--- src/rtl/alu_mc_pkg.sv ---
// Shared definitions for the multi-cycle ALU: opcode and FSM state encodings,
// flag bit positions and a helper that assembles the flag vector.
package alu_mc_pkg;

  typedef enum logic [2:0] {
    OP_ADD = 3'b000,
    OP_SUB = 3'b001,
    OP_AND = 3'b010,
    OP_NOT = 3'b011,
    OP_OR  = 3'b100,
    OP_XOR = 3'b101,
    OP_SLL = 3'b110,
    OP_MUL = 3'b111
  } op_e;

  typedef enum logic [1:0] {
    S_IDLE = 2'd0,
    S_MUL  = 2'd1,
    S_DONE = 2'd2
  } state_e;

  localparam int FLAG_V = 2;
  localparam int FLAG_N = 1;
  localparam int FLAG_Z = 0;

  // Place overflow, negative and zero into their flag-vector positions.
  function automatic logic [2:0] pack_flags(input logic v, input logic n, input logic z);
    logic [2:0] f;
    f         = '0;
    f[FLAG_V] = v;
    f[FLAG_N] = n;
    f[FLAG_Z] = z;
    return f;
  endfunction

endpackage

--- src/rtl/add_sub_w.sv ---
// W-bit adder/subtractor with two's-complement overflow.
// Overflow is the carry into the MSB XOR the carry out of the MSB.
module add_sub_w #(
  parameter int W = 64
) (
  input  logic [W-1:0] a,
  input  logic [W-1:0] b,
  input  logic         sub,
  output logic [W-1:0] sum,
  output logic         ovf
);

  logic [W-1:0] b_eff;
  logic [W-2:0] low_sum;
  logic         carry_msb;
  logic         carry_out;
  logic         msb_sum;

  // Subtraction is a + ~b + 1; the +1 enters as the carry-in of the low part.
  assign b_eff = sub ? ~b : b;

  assign {carry_msb, low_sum} = {1'b0, a[W-2:0]} + {1'b0, b_eff[W-2:0]}
                              + {{(W-1){1'b0}}, sub};

  assign {carry_out, msb_sum} = {1'b0, a[W-1]} + {1'b0, b_eff[W-1]} + {1'b0, carry_msb};

  assign sum = {msb_sum, low_sum};
  assign ovf = carry_msb ^ carry_out;

endmodule

--- src/rtl/alu_mc.sv ---
// Multi-cycle ALU with valid/ready handshakes. Single-cycle ops finish on the
// accepting edge; MUL runs a shift-add loop, one multiplier bit per cycle.
module alu_mc
  import alu_mc_pkg::*;
#(
  parameter int W   = 64,
  parameter int SHW = $clog2(W)
) (
  input  logic         clk,
  input  logic         rst_n,
  input  logic         in_valid,
  output logic         in_ready,
  input  logic [2:0]   op,
  input  logic [W-1:0] a,
  input  logic [W-1:0] b,
  output logic         out_valid,
  input  logic         out_ready,
  output logic [W-1:0] result,
  output logic [2:0]   flags,
  output logic         busy
);

  localparam int CW = SHW + 1;

  state_e         state_reg;
  state_e         state_next;
  logic           accept;
  logic           is_mul;
  logic           mul_last;

  // Single-cycle datapath
  logic [W-1:0]   as_sum;
  logic           as_ovf;
  logic [W-1:0]   sc_result;
  logic           sc_v;

  // Shift-add multiplier datapath
  logic [W-1:0]   mcand_reg;
  logic [W-1:0]   mplier_reg;
  logic [2*W-1:0] acc_reg;
  logic [2*W-1:0] acc_next;
  logic [W:0]     part_sum;
  logic [CW-1:0]  cnt_reg;

  assign accept   = in_valid && (state_reg == S_IDLE);
  assign is_mul   = (op_e'(op) == OP_MUL);
  assign mul_last = (state_reg == S_MUL) && (cnt_reg == CW'(1));

  add_sub_w #(.W(W)) u_add_sub (
    .a   (a),
    .b   (b),
    .sub (op_e'(op) == OP_SUB),
    .sum (as_sum),
    .ovf (as_ovf)
  );

  // Result and overflow for the ops that complete on the accepting edge.
  always_comb begin
    sc_result = '0;
    sc_v      = 1'b0;
    case (op_e'(op))
      OP_ADD, OP_SUB: begin
        sc_result = as_sum;
        sc_v      = as_ovf;
      end
      OP_AND:  sc_result = a & b;
      OP_NOT:  sc_result = ~b;
      OP_OR:   sc_result = a | b;
      OP_XOR:  sc_result = a ^ b;
      OP_SLL:  sc_result = a << b[SHW-1:0];
      default: sc_result = '0;
    endcase
  end

  // One multiply step: add the multiplicand into the upper half when the
  // current multiplier bit is set, then shift the whole accumulator right.
  always_comb begin
    part_sum = {1'b0, acc_reg[2*W-1:W]} + {1'b0, (mplier_reg[0] ? mcand_reg : {W{1'b0}})};
    acc_next = {part_sum, acc_reg[W-1:1]};
  end

  // FSM state register.
  always_ff @(posedge clk or negedge rst_n) begin
    if (!rst_n) state_reg <= S_IDLE;
    else        state_reg <= state_next;
  end

  // Next-state logic and handshake outputs.
  always_comb begin
    state_next = state_reg;
    in_ready   = 1'b0;
    out_valid  = 1'b0;
    busy       = 1'b1;
    case (state_reg)
      S_IDLE: begin
        in_ready = 1'b1;
        busy     = 1'b0;
        if (in_valid) state_next = is_mul ? S_MUL : S_DONE;
      end
      S_MUL: begin
        if (mul_last) state_next = S_DONE;
      end
      S_DONE: begin
        out_valid = 1'b1;
        if (out_ready) state_next = S_IDLE;
      end
      default: state_next = S_IDLE;
    endcase
  end

  // Operand capture, multiply iteration and result/flag registers.
  always_ff @(posedge clk or negedge rst_n) begin
    if (!rst_n) begin
      mcand_reg  <= '0;
      mplier_reg <= '0;
      acc_reg    <= '0;
      cnt_reg    <= '0;
      result     <= '0;
      flags      <= '0;
    end else if (accept) begin
      if (is_mul) begin
        mcand_reg  <= a;
        mplier_reg <= b;
        acc_reg    <= '0;
        cnt_reg    <= CW'(W);
      end else begin
        result <= sc_result;
        flags  <= pack_flags(sc_v, sc_result[W-1], sc_result == '0);
      end
    end else if (state_reg == S_MUL) begin
      mplier_reg <= mplier_reg >> 1;
      acc_reg    <= acc_next;
      cnt_reg    <= cnt_reg - CW'(1);
      if (mul_last) begin
        result <= acc_next[W-1:0];
        flags  <= pack_flags(|acc_next[2*W-1:W], acc_next[W-1], acc_next[W-1:0] == '0);
      end
    end
  end

endmodule

--- config.mk ---
export PLATFORM = asap7
export DESIGN_NAME = alu_mc
export DESIGN_NICKNAME = d
export VERILOG_FILES = /design/src/rtl/alu_mc_pkg.sv /design/src/rtl/add_sub_w.sv /design/src/rtl/alu_mc.sv
export SDC_FILE = /design/constraint.sdc
export NUM_CORES = 1
export LEC_CHECK = 0
export BUFFER_PORTS_ARGS = -buffer_cell BUFx2_ASAP7_75t_R
export CORE_MARGIN = 2
export CORE_UTILIZATION = 64
export CORNER = BC
export CTS_CLUSTER_SIZE = 16
export DETAILED_ROUTE_END_ITERATION = 12
export GPL_ROUTABILITY_DRIVEN = 0
export GPL_TIMING_DRIVEN = 0
export PLACE_DENSITY = 0.84
export RECOVER_POWER = 100
export SLEW_MARGIN = 5
export SYNTH_ARGS = -nofsm -noshare
export SYNTH_HDL_FRONTEND = slang
export SYNTH_SLANG_ARGS = --single-unit
--- constraint.sdc ---
# times in ps, capacitances in fF
create_clock -name clk -period 960 [get_ports clk]
set_clock_uncertainty 20 [all_clocks]
set_input_delay 144 -clock clk [delete_from_list [all_inputs] [get_ports clk]]
set_output_delay 144 -clock clk [all_outputs]
set_load 1 [all_outputs]
After elaboration in Yosys (flattened, before gate mapping) --
Cells that the tools add are included.
Storage, ports and cells: input port bits 135, output and inout port bits 70, logic and storage cells 77, bits in registers 332
Cells by class: mux-type cells 29, bitwise gates (word level) 5, equality and inequality tests 15, reductions and logical operators 14, shift operators 1, $add $sub $neg 6
Operators by type and width (number):
- 64-bit two-way mux | 9
- 128-bit two-way mux | 3
- 64-bit one-hot mux with 6 select lines | 1
- 64-bit zero test | 2
- 64-bit by 64-bit adder with 65-bit output | 1
- 63-bit by 63-bit adder with 64-bit output | 1
- 64-bit by 1-bit adder with 64-bit output | 1
- 64-bit AND | 1
- 64-bit inverter | 1
- 64-bit OR | 1
- 64-bit OR reduction | 1
- 64-bit by 6-bit left shift with 64-bit output | 1
- 64-bit bitwise XOR | 1
- 7-bit two-way mux | 3
- 3-bit == test (second input constant) | 4
- 3-bit two-way mux | 4
- 2-bit two-way mux | 4
- 2-bit != test (second input constant) | 4
- 7-bit by 1-bit == test with 1-bit output (second input constant) | 1
- 7-bit by 1-bit subtractor with 7-bit output (second input constant) | 1
- 3-bit by 2-bit == test with 1-bit output (second input constant) | 2
- 2-bit one-hot mux with 3 select lines | 1
- 3-bit AND reduction | 2
- 1-bit two-way mux | 4
- 13 further kinds | 16

Depth between registers and ports, before layout --
Gate-level depths: netlist (run 1).
word-level depth 9, depth in mapped cells 29, mapped depth without buffers 24

Hierarchy --
From an unflattened synthesis (run 1), not the netlist that was laid out.
Second synthesis, totals: cells, all modules 5127, area total of the unflattened synthesis 606.528 um^2
By module, submodules not included:
- alu_mc | seq. area each 125.096 um^2, times used 1, area an instance 479.609 um^2, cells an instance 3959
- add_sub_w | seq. area each 0.000 um^2, times used 1, area an instance 126.919 um^2, cells an instance 1168

Least setup slack after synthesis (run 1) --
OpenSTA, ideal clock, no wires.
path type input-to-reg, from input port op[1], to register flags[0], path slack 197.5 ps, data arrival time 727.9 ps, library setup time 14.6 ps, path buffers 4, stages 28, required time 925.4 ps, cells stage by stage BUFx6f -> OR2x6 -> BUFx12f -> BUFx4f -> OR4x1 -> OA211x2 -> AND4x1 -> AO221x1 -> AO221x1 -> AO221x1 -> AO221x1 -> AO21x1 -> AO21x1 -> AO221x1 -> BUFx2 -> FAx1 -> OA21x2 -> OA22x2 -> OA21x2 -> OAI21x1 -> AO21x1 -> NOR3x1 -> AND5x1 -> AND5x1 -> AND5x1 -> AND5x1 -> AND4x1 -> AO21x2
On the way: cells in the longest elaborated chain, start to end 9, elaborated cells on any way between the ends 20, classes of those cells add/sub (4); eq/ne (8); mux (4); reduce/logical (4)
Ends and longest elaborated chain:
- start: declaration | line alu_mc.sv:13 | input logic [2:0] op,
- 3-bit by 1-bit == test with 1-bit output | line alu_mc.sv:52, alu_mc.sv:61
- 64-bit two-way mux | line add_sub_w.sv:20 | assign b_eff = sub ? ~b : b;
- 63-bit by 63-bit adder with 64-bit output | line add_sub_w.sv:22 | assign {carry_msb, low_sum} = {1'b0, a[W-2:0]} + {1'b0, b_eff[W-2:0]}
- 64-bit by 1-bit adder with 64-bit output | line add_sub_w.sv:23 | + {{(W-1){1'b0}}, sub};
- 2-bit by 1-bit adder with 2-bit output | line add_sub_w.sv:25 | assign {carry_out, msb_sum} = {1'b0, a[W-1]} + {1'b0, b_eff[W-1]} + {1'b0, carry_msb};
- 64-bit one-hot mux with 6 select lines | line alu_mc.sv:61 | case (op_e'(op))
- 64-bit zero test | line alu_mc.sv:128 | flags <= pack_flags(sc_v, sc_result[W-1], sc_result == '0);
- 3-bit two-way mux | line alu_mc.sv:121 | if (is_mul) begin
- 3-bit two-way mux | line alu_mc.sv:120 | end else if (accept) begin
- end signal: assignment | line alu_mc.sv:128
- end signal: assignment | line alu_mc.sv:136 | flags <= pack_flags(|acc_next[2*W-1:W], acc_next[W-1], acc_next[W-1:0] == '0);
- end: declaration | line alu_mc.sv:19 | output logic [2:0] flags,
Parallel ways exist; a longest one is shown, timed or not. The select of a mux whose other input is x is not followed. A chain may end at the register's enable or synchronous reset.

Final worst setup path (run 1) --
from register mplier_reg[0], to register flags[2]
On the way: cells in the longest elaborated chain, start to end 6
Ends and longest elaborated chain:
- start: declaration | line alu_mc.sv:39 | logic [W-1:0] mplier_reg;
- start signal: assignment | line alu_mc.sv:131 | mplier_reg <= mplier_reg >> 1;
- 64-bit two-way mux | line alu_mc.sv:78 | part_sum = {1'b0, acc_reg[2*W-1:W]} + {1'b0, (mplier_reg[0] ? mcand_reg : {W{1'b0}})};
- 64-bit by 64-bit adder with 65-bit output | line alu_mc.sv:78
- 64-bit OR reduction | line alu_mc.sv:136
- 3-bit two-way mux | line alu_mc.sv:134 | if (mul_last) begin
- 3-bit two-way mux | line alu_mc.sv:130 | end else if (state_reg == S_MUL) begin
- 3-bit two-way mux | line alu_mc.sv:120
No other way between the ends. The select of a mux whose other input is x is not followed.

==> results_dict.tcl, run 1 <==
set metrics [dict create \
    row_count 112 \
    seq_area_frac_synth_pct 21.0 \
    p_leak_nw 375 \
    cts.repair.resized 0 \
    r2r-end "flags[2]$_DFFE_PN0P_" \
    via_count 58800 \
    cp-end-kind "flop" \
    area_delta_synth_final_pct 6.95 \
    die_y_um 34.5 \
    synth_fa_ha_area_share_pct 1.20 \
    post_drt_wl_per_cell_um 3.87 \
    worstReg2RegStart "mplier_reg[0]$_DFFE_PN0P_" \
    ff_latch_area_um2 125 \
    slew_viol_final 275 \
    max-cap-violations 1 \
    synth_seq_cells 330 \
    synth_compound_area_share_pct 35.2 \
    drive_gt1_share_pct 36.0 \
    vias_per_cell 9.98 \
    ant_nets 0 \
    power.internal_mw 2.14 \
    final_cell_area_um2 638 \
    htree_num_levels 1 \
    syn-mean-instance-area_um2 0.117 \
    finalPower_mw 3.84 \
    critPathKind "flop to flop" \
    port_buffers 142 \
    worst_slew_pin_slew_ps 494 \
    max-clock-path-buffers 3 \
    reg2reg_depth 26 \
    cts_setup_buffers 0 \
    synth_comb_area_leader "compound AO/OA/AOI/OAI gates" \
    crit_path_start_kind "flop" \
    fin_nets 5749 \
    layout_setup_ws_ps 110 \
    postCtsHoldBufs 0 \
    cts-root-buf "BUFx8" \
    synthFlopType "DFFASRHQNx1" \
    grt-ovfl-total 0 \
    dieArea_um2 1190 \
    cts_buffers 25 \
    synth_area_um2 597 \
    synthSimpleGateAreaFrac_pct 26.7 \
    path_max_fanout 10 \
    largest_reg_flops 127 \
    grt_pass1_wl_um 31300 \
    diodes 0 \
    synthCells 5110 \
    path_clk_slew_ps 13 \
    rsz0062_at_grt "no" \
    min_period_ps 850 \
    multi_input_area_um2 417 \
    grt_max_degree 116 \
    p_sw_mw 1.69 \
    ir_drop_mv 2.88 \
    remaining_drc_errors 0 \
    cp.arrival_ps 898 \
    initial_core_util_pct 64.8 \
    hold_viol_final 0 \
    core_area_um2 921 \
    die_x_um 34.5 \
    fin_setup_tns_ps 0 \
    most-common-layout-cells "694 x AO21x1, 610 x BUFx2, 391 x INVx1" \
    critPathLaunch "mplier_reg[0]$_DFFE_PN0P_" \
    synth-xor-area-share_pct 6.86 \
    placed_cells 5865 \
    p_clk_share_pct 11.6 \
    status "complete, but fails checks" \
    ys_async_sr_fraction_pct 100 \
    hold_class "flop to flop" \
    cts.sinks 330 \
    instances_no_fill 5895 \
    pwr-share-comb_pct 63.1 \
    dr.pass1.iters 5 \
    tritoncts "built" \
    crit_path_end "flags[2]$_DFFE_PN0P_" \
    violations "capacitance limit, slew limit" \
    p_per_area_nw_per_um2 6010 \
    final_common_cell "AO21x1" \
    ys_warn_count 1 \
    seq_power_share_pct 25.3 \
    grt_pass1_vias 48100 \
    synthDistinctLibCells 55 \
    pin_count 205 \
    fillers 5201 \
    hpwl_um 18600 \
    fin_crit_sh_pct 88.5 \
    setup_viol_count_final 0 \
    track_usage_pct 21.6 \
    clk_latency_ps 81 \
    swShare_pct 44.1 \
    place_ws_ps 112 \
    postPlaceCellArea_um2 631 \
    reg2reg_setup_slack_ps 110 \
    wirelength_um 22800 \
    worst_ep_required_time_ps 1008 \
    drt_iter0_drc 2287 \
    timing.slew.headroom_pct -54.4 \
    max_freq_ghz 1.18 \
]
worst min path at each step:
stage	startpoint	end	cells after the start
CTS	acc_reg[9]$_DFFE_PN0P_	acc_reg[8]$_DFFE_PN0P_	1
global route	result[60]$_DFFE_PN0P_	result[60]$_DFFE_PN0P_	1
global placement	result[58]$_DFFE_PN0P_	result[58]$_DFFE_PN0P_	1
floorplan	result[61]$_DFFE_PN0P_	result[61]$_DFFE_PN0P_	1
finish	acc_reg[25]$_DFFE_PN0P_	acc_reg[24]$_DFFE_PN0P_	1
detailed placement	result[60]$_DFFE_PN0P_	result[60]$_DFFE_PN0P_	1
cells by family after synthesis:
kind of cell / Yosys count
AOI/OAI and AO/OA: 1862
and+or+nand+nor: 1729
buffers and inverters: 880
DFF: 330
xor gates and xnor gates: 255
adders and majority gates: 53
other: 1
power by group through the flow:
| stage | Sequential [mW] | Combinational (mW) | Clock [mW] |
|---|---|---|---|
| 3_3_place_gp | 0.977 | 2.34 | 0 |
| 2_1_floorplan | 0.942 | 1.98 | 0 |
| 6_report | 0.971 | 2.42 | 0.445 |
| 5_1_grt | 0.979 | 2.46 | 0.454 |
| 4_1_cts | 0.964 | 2.37 | 0.440 |
| 3_5_place_dp | 0.973 | 2.36 | 0 |
metrics by stage:
stage,hold WS [ps],utilization (%)
6_report,18.5,69.3
5_1_grt,19.8,69.3
4_1_cts,16.6,69.5
3_5_place_dp,18.9,68.5
3_3_place_gp,19.1,68.4
2_1_floorplan,16.8,-
synthesized netlist by cell type, types with 10 or more instances:
library cell	count	area share [%]
XOR2x2	17	0.46
AO32x1	41	0.80
OAI22x1	57	1.4
BUFx3	19	0.28
AO211x2	16	0.63
AO21x1	692	10
MAJx2	50	1.1
AO33x2	10	0.24
OR4x1	154	2.6
AO31x2	18	0.70
DFFASRHQNx1	330	21
OR5x1	31	0.61
AOI221x1	15	0.51
AOI21x1	83	1.6
OAI21x1	179	3.5
NOR3x1	18	0.48
AND5x1	26	0.51
XNOR2x2	236	6.3
AO221x1	91	2.2
AND2x2	250	3.7
OA22x2	17	0.42
INVx1	391	2.9
NOR2x1	184	2.7
AND3x1	188	2.8
AOI211x1	75	2.2
OA211x2	262	5.1
OR3x1	269	3.9
BUFx2	455	5.6
OR2x2	180	2.6
NAND2x1	291	4.3
OA21x2	264	4.5
OA222x2	14	0.41
AND4x1	123	2.1
critical path, stage by stage, from the launching register on:
cell and delay (ps):
DFFASRHQNx1 38, BUFx2 23, BUFx2 31, BUFx2 34
BUFx2 35, BUFx2 39, BUFx2 37, BUFx2 41
BUFx2 39, OR3x1 38, FAx1 29, INVx1 21
AO21x1 20, AO221x1 27, AO32x1 25, BUFx2 23
AO221x1 25, BUFx2 24, OA22x2 27, AOI22x1 12
AND5x1 32, AND5x1 33, AND5x1 35, AND5x1 32
AND5x1 32, AND5x1 32, OAI21x1 8
routing by layer:
metal,routed length (um),GRT usage (%)
M4,5810,15.2
M2,5780,45.7
M3,9160,37.0
M7,13,0.0978
M6,202,0
M5,1870,9.94
cell type report:
type	count	share of cell area [%]
multi-input combinational	3899	65.4
timing repair buffer	145	1.66
sequential	330	19.6
clock buffer	27	1.25
tap	281	1.28
clock inverter	3	0.128
inverter	392	2.69
tie	330	2.26
buffer	488	5.73
Power figures use the tool's default switching activity.
==> run 2: changes to the inputs <==
--- a/config.mk
+++ b/config.mk
@@ -5,9 +5,10 @@
 export SDC_FILE = /design/constraint.sdc
 export NUM_CORES = 1
 export LEC_CHECK = 0
+export ABC_AREA = 1
 export BUFFER_PORTS_ARGS = -buffer_cell BUFx2_ASAP7_75t_R
 export CORE_MARGIN = 2
-export CORE_UTILIZATION = 64
+export CORE_UTILIZATION = 63
 export CORNER = BC
 export CTS_CLUSTER_SIZE = 16
 export DETAILED_ROUTE_END_ITERATION = 12
==> results_dict.tcl, run 2 <==
set metrics [dict create \
    status "complete, but fails checks" \
    violations "capacitance limit, slew limit" \
    yosysTopAreaCell "DFFASRHQNx1" \
    core_area_um2 876 \
    die_y_um 33.9 \
    drive_gt1_share_pct 22.4 \
    drt_iter0_drc 1501 \
    critPathSlowestCell "FAx1" \
    cts.repair.resized 0 \
    synth_top_area_share_pct 22.3 \
    path_common_cell "NOR2x1" \
    track_usage_pct 19.2 \
    hold_start "result[58]$_DFFE_PN0P_" \
    grt_max_degree 112 \
    syn-mean-instance-area_um2 0.112 \
    cp_slowest_stage_delay_ps 39 \
    port_buffers 183 \
    ys_warn_count 1 \
    reg2reg_depth 25 \
    final_common_cell "INVx1" \
    reg2reg_setup_slack_ps 488 \
    cts_buffers 24 \
    min_period_ps 704 \
    grt_pass1_vias 43400 \
    worstReg2RegStart "mplier_reg[0]$_DFFE_PN0P_" \
    initial_core_util_pct 64.1 \
    seq_area_frac_synth_pct 22.3 \
    fin_setup_tns_ps 0 \
    max-cap-violations 2 \
    diodes 0 \
    dr.pass1.iters 5 \
    area_delta_synth_final_pct 7.81 \
    dieArea_um2 1150 \
    synth_seq_cells 330 \
    worst_slew_pin_slew_ps 456 \
    path_max_fanout 10 \
    most-common-layout-cells "751 x INVx1, 596 x NOR2x1, 508 x NAND2x1" \
    vias_per_cell 8.72 \
    wirelength_um 19200 \
    ir_drop_mv 2.32 \
    cts-root-buf "BUFx8" \
    cp.arrival_ps 752 \
    ys_async_sr_fraction_pct 100 \
    max-clock-path-buffers 3 \
    timing.slew.headroom_pct -42.6 \
    crit_path_start_kind "primary input" \
    holdPathStages 1 \
    worstHoldEndpoint "result[58]$_DFFE_PN0P_" \
    hpwl_um 16100 \
    worst_ep_required_time_ps 1008 \
    fillers 4891 \
    hold_class "flop to flop" \
    largest_reg_flops 127 \
    hold_viol_final 0 \
    whs_ps 18.2 \
    slew_viol_final 288 \
    p_per_area_nw_per_um2 4920 \
    fin_crit_sh_pct 73.4 \
    rsz0062_at_grt "no" \
    remaining_drc_errors 0 \
    htree_num_levels 1 \
    synth_area_um2 562 \
    max_freq_ghz 1.42 \
    via_count 50900 \
    grt_pass1_wl_um 26700 \
    ys_top_cells_by_count "751 x INVx1, 595 x NOR2x1, 507 x NAND2x1" \
    path_clk_slew_ps 13 \
    row_count 109 \
    p_leak_nw 334 \
    die_x_um 33.9 \
    cts.sinks 330 \
    cts_setup_buffers 0 \
    ant_nets 0 \
    post_drt_wl_per_cell_um 3.29 \
    clk_latency_ps 80 \
    synthTopCellsByArea "DFFASRHQNx1 22%, NOR2x1 9.3%, AOI21x1 9.0%, NAND2x1 7.9%, AO21x1 7.2%" \
    grt-ovfl-total 0 \
    fin_nets 5692 \
    cp-end-kind "flop" \
    critPathKind "primary input to flop" \
    synth.most_common_cell "INVx1" \
    synthFlopType "DFFASRHQNx1" \
    setup_viol_count_final 0 \
    synthCells 5013 \
    synthDistinctLibCells 44 \
    pin_count 205 \
    r2r-end "flags[2]$_DFFE_PN0P_" \
    postCtsHoldBufs 0 \
    tritoncts "built" \
]
==> run 2: cells by family (layout without fill, tap and decap cells) <==
family          after synthesis  in the layout  synth area share, %
compound gates             1749           1749                 34.4
simple gates               1725           1725                 28.8
buf+inv                    1041           1255                 9.76
flops                       330            330                 22.3
xor+xnor                    160            160                 4.58
fa+ha+maj                     7              7                0.203
other cells                   1            330              0.00779
==> run 2: per-stage QoR <==
step | cell area (um^2) | utilization [%] | instances | worst slack (ps) | power, mW
final | 605 | 69.1 | 5829 | 256 | 2.98
after global routing | 605 | 69.1 | 5829 | 249 | 3.05
after CTS | 607 | 69.3 | 5829 | 310 | 2.95
after detailed placement | 598 | 68.3 | 5801 | 233 | 2.53
after global placement | 597 | 68.2 | 5798 | 237 | 2.51
after floorplan | 576 | - | 5342 | 327 | 2.22
==> run 2: area by class of cell <==
class	count	area [um^2]	area share (%)
multi-input cells	3641	382	63.0
clock buffers	27	7.74	1.28
well taps	273	7.96	1.31
repair buffers	186	13.6	2.24
clock inverters	1	0.379	0.0626
plain buffers	289	21.8	3.60
tie cells	330	14.4	2.38
flip-flops and latches	330	125	20.7
inverters	752	32.9	5.44
==> run 2: how the worst max path moves through the flow <==
stage               cells past startpoint  slack (ps)   from                   end
floorplan                              32         327  op[2]  flags[0]$_DFFE_PN0P_
global placement                       32         237  op[2]  flags[0]$_DFFE_PN0P_
detailed placement                     32         233  op[2]  flags[0]$_DFFE_PN0P_
CTS                                    33         310  op[2]  flags[0]$_DFFE_PN0P_
global route                           32         249  op[2]  flags[0]$_DFFE_PN0P_
finish                                 33         256  op[2]  flags[0]$_DFFE_PN0P_
==> run 2: report_power, final <==
group | switching [mW] | internal (mW) | leakage (nW)
clock network | 0.194 | 0.231 | 7.93
registers | 0.104 | 0.698 | 35.7
logic | 1.03 | 0.721 | 290
==> run 2: per-layer routing <==
metal  up-vias  track usage [%]  wire length (um)
M5         144             9.17              1650
M3        5829             37.8              8710
M7           -            0.922               112
M1       17400                -                 -
M2       26200             37.3              4810
M6          32            0.233               132
M4        1193             9.33              3790
==> run 2: critical path, delay by kind of cell <==
kind            cells  cell delay [ps]
fa+ha+maj           1               39
compound gates      8              104
buf+inv             4               84
simple gates       20              360
==> run 3: changes to the inputs <==
--- a/config.mk
+++ b/config.mk
@@ -5,16 +5,16 @@
 export SDC_FILE = /design/constraint.sdc
 export NUM_CORES = 1
 export LEC_CHECK = 0
-export ABC_AREA = 1
+export ABC_AREA = 0
 export BUFFER_PORTS_ARGS = -buffer_cell BUFx2_ASAP7_75t_R
 export CORE_MARGIN = 2
-export CORE_UTILIZATION = 63
+export CORE_UTILIZATION = 57
 export CORNER = BC
 export CTS_CLUSTER_SIZE = 16
 export DETAILED_ROUTE_END_ITERATION = 12
 export GPL_ROUTABILITY_DRIVEN = 0
 export GPL_TIMING_DRIVEN = 0
-export PLACE_DENSITY = 0.84
+export PLACE_DENSITY = 0.8
 export RECOVER_POWER = 100
 export SLEW_MARGIN = 5
 export SYNTH_ARGS = -nofsm -noshare
==> constraint.sdc (replaced) <==
# times in ps, capacitances in fF
create_clock -name clk -period 641 [get_ports clk]
set_clock_uncertainty 20 [all_clocks]
set_input_delay 96.15 -clock clk [delete_from_list [all_inputs] [get_ports clk]]
set_output_delay 96.15 -clock clk [all_outputs]
set_load 1 [all_outputs]
==> results_dict.tcl, run 3 (synthesis gave the netlist of run 1 again) <==
set metrics [dict create \
    p_per_area_nw_per_um2 8870 \
    whs_ps 13.6 \
    hold_viol_final 0 \
    violations "capacitance limit, slew limit, setup timing" \
    swShare_pct 44.0 \
    dr.pass1.iters 6 \
    ant_nets 0 \
    min_period_ps 655 \
    p_leak_nw 381 \
    p_clk_share_pct 11.2 \
    cts-root-buf "BUFx8" \
    cp.arrival_ps 699 \
    remaining_drc_errors 0 \
    clk_latency_ps 82 \
    worst_ep_required_time_ps 684 \
    pwr-share-comb_pct 63.3 \
    area_delta_synth_final_pct 7.91 \
    grt_pass1_vias 48200 \
    power.internal_mw 3.20 \
    wirelength_um 22900 \
    status "complete, but fails checks" \
    post_drt_wl_per_cell_um 3.86 \
    cp-end-kind "flop" \
    drt_iter0_drc 2118 \
    largest_reg_flops 127 \
    rsz0062_at_grt "yes" \
    cts_buffers 24 \
    grt_pass1_wl_um 31300 \
    diodes 0 \
    cp_slowest_stage_delay_ps 34 \
    pin_count 205 \
    grt-ovfl-total 0 \
    fin_nets 5783 \
    place_ws_ps -140 \
    htree_num_levels 1 \
    path_buf_inv 4 \
    path_max_fanout 10 \
    dieArea_um2 1320 \
    slew_viol_final 319 \
    p_sw_mw 2.51 \
    track_usage_pct 19.6 \
    tritoncts "built" \
    drive_gt1_share_pct 36.9 \
    row_count 119 \
    grt_max_degree 111 \
    die_x_um 36.4 \
    critPathSlowestCell "FAx1" \
    critPathKind "primary input to flop" \
    max-cap-violations 3 \
    fin_crit_sh_pct 102 \
    ir_drop_mv 6.02 \
    layout_setup_ws_ps -14.4 \
    setup_viol_count_final 2 \
    most-common-layout-cells "692 x AO21x1, 577 x BUFx2, 390 x INVx1" \
    die_y_um 36.4 \
    cts.sinks 330 \
    max-clock-path-buffers 3 \
    vias_per_cell 9.88 \
    worst_slew_pin_slew_ps 601 \
    final_common_cell "AO21x1" \
    core_area_um2 1040 \
    crit_path_start_kind "primary input" \
    seq_power_share_pct 25.4 \
    max_freq_ghz 1.53 \
    via_count 58700 \
    hold_class "primary input to flop" \
    timing.slew.headroom_pct -87.7 \
    path_clk_slew_ps 12 \
    hpwl_um 18700 \
    port_buffers 142 \
    initial_core_util_pct 57.5 \
    crit_family "compound AO/OA/AOI/OAI gates" \
]
run 3: repair_timing:
action | in CTS | in global routing
setup buffers | 31 | 8
setup endpoints to repair | 4 | 2
hold buffers | 3 | 0
hold endpoints to repair | 15 | 0
pin swaps | 30 | 12
resized for setup | 84 | 5
cloned | 2 | 0
run 3: final timing paths:
kind	from	endpoint	slack [ps]	depth (start not counted)
worst min register to register	acc_reg[24]$_DFFE_PN0P_	acc_reg[23]$_DFFE_PN0P_	16	1
min in group asynchronous	rst_n	mcand_reg[36]$_DFFE_PN0P_	22	3
worst min-delay path	out_ready	state_reg[1]$_DFFE_PN0P_	14	3
max in group asynchronous	rst_n	result[12]$_DFFE_PN0P_	102	5
worst max-delay path	op[2]	flags[0]$_DFFE_PN0P_	-14	28
worst max register to register	mplier_reg[0]$_DFFE_PN0P_	flags[2]$_DFFE_PN0P_	-6	20
run 3: worst register-to-register path: stages (launching register included):
cell and delay (ps):
DFFASRHQNx1 41, BUFx8 29, BUFx2 83, OR3x1 47
FAx1 26, INVx1 18, AO21x1 18, AO221x1 25
AO32x1 24, BUFx2 22, AO221x1 27, BUFx3 19
OA22x2 28, AOI22x1 12, AND5x1 32, AND5x1 30
AND5x1 32, AND5x1 32, AND5x1 34, AND5x1 35
OAI21x1 9
run 3: final cells by class:
cell class | count | area (um^2)
Timing Repair Buffer | 189 | 14.8
Buffer | 479 | 37.7
Multi-Input combinational cell | 3899 | 418
Tie cell | 330 | 14.4
Clock buffer | 25 | 7.33
Clock inverter | 2 | 0.642
Fill cell | 5848 | 394
Sequential cell | 330 | 125
Tap cell | 298 | 8.69
Inverter | 392 | 17.2
run 3: through the flow:
step / power [mW] / setup TNS (ps) / util [%] / cell area (um^2) / std cells
final: 5.71 / -20.9 / 62.1 / 644 / 5944
after global routing: 5.82 / -16.0 / 62.1 / 644 / 5944
after CTS: 5.63 / 0 / 62.1 / 644 / 5937
after detailed placement: 4.99 / -461 / 60.9 / 632 / 5882
after global placement: 4.97 / -435 / 60.8 / 631 / 5879
after floorplan: 4.38 / -53.5 / - / 612 / 5439
run 3: power groups by stage:
stage	logic (mW)	clock network [mW]	registers [mW]
global route	3.69	0.659	1.47
floorplan	2.97	0	1.41
detailed placement	3.54	0	1.46
CTS	3.55	0.635	1.44
global placement	3.50	0	1.46
finish	3.62	0.641	1.45
run 3: layer usage:
metal / part of all wire, % / wire, um / GRT usage, % / up-vias
M1: - / - / - / 19200
M2: 26 / 5970 / 39.4 / 30400
M3: 44 / 10000 / 36.5 / 7667
M4: 21 / 4780 / 10.8 / 1332
M5: 8.4 / 1930 / 9.73 / 122
M6: 0.35 / 81 / 0.0779 / 35
M7: 0.68 / 155 / 1.16 / -
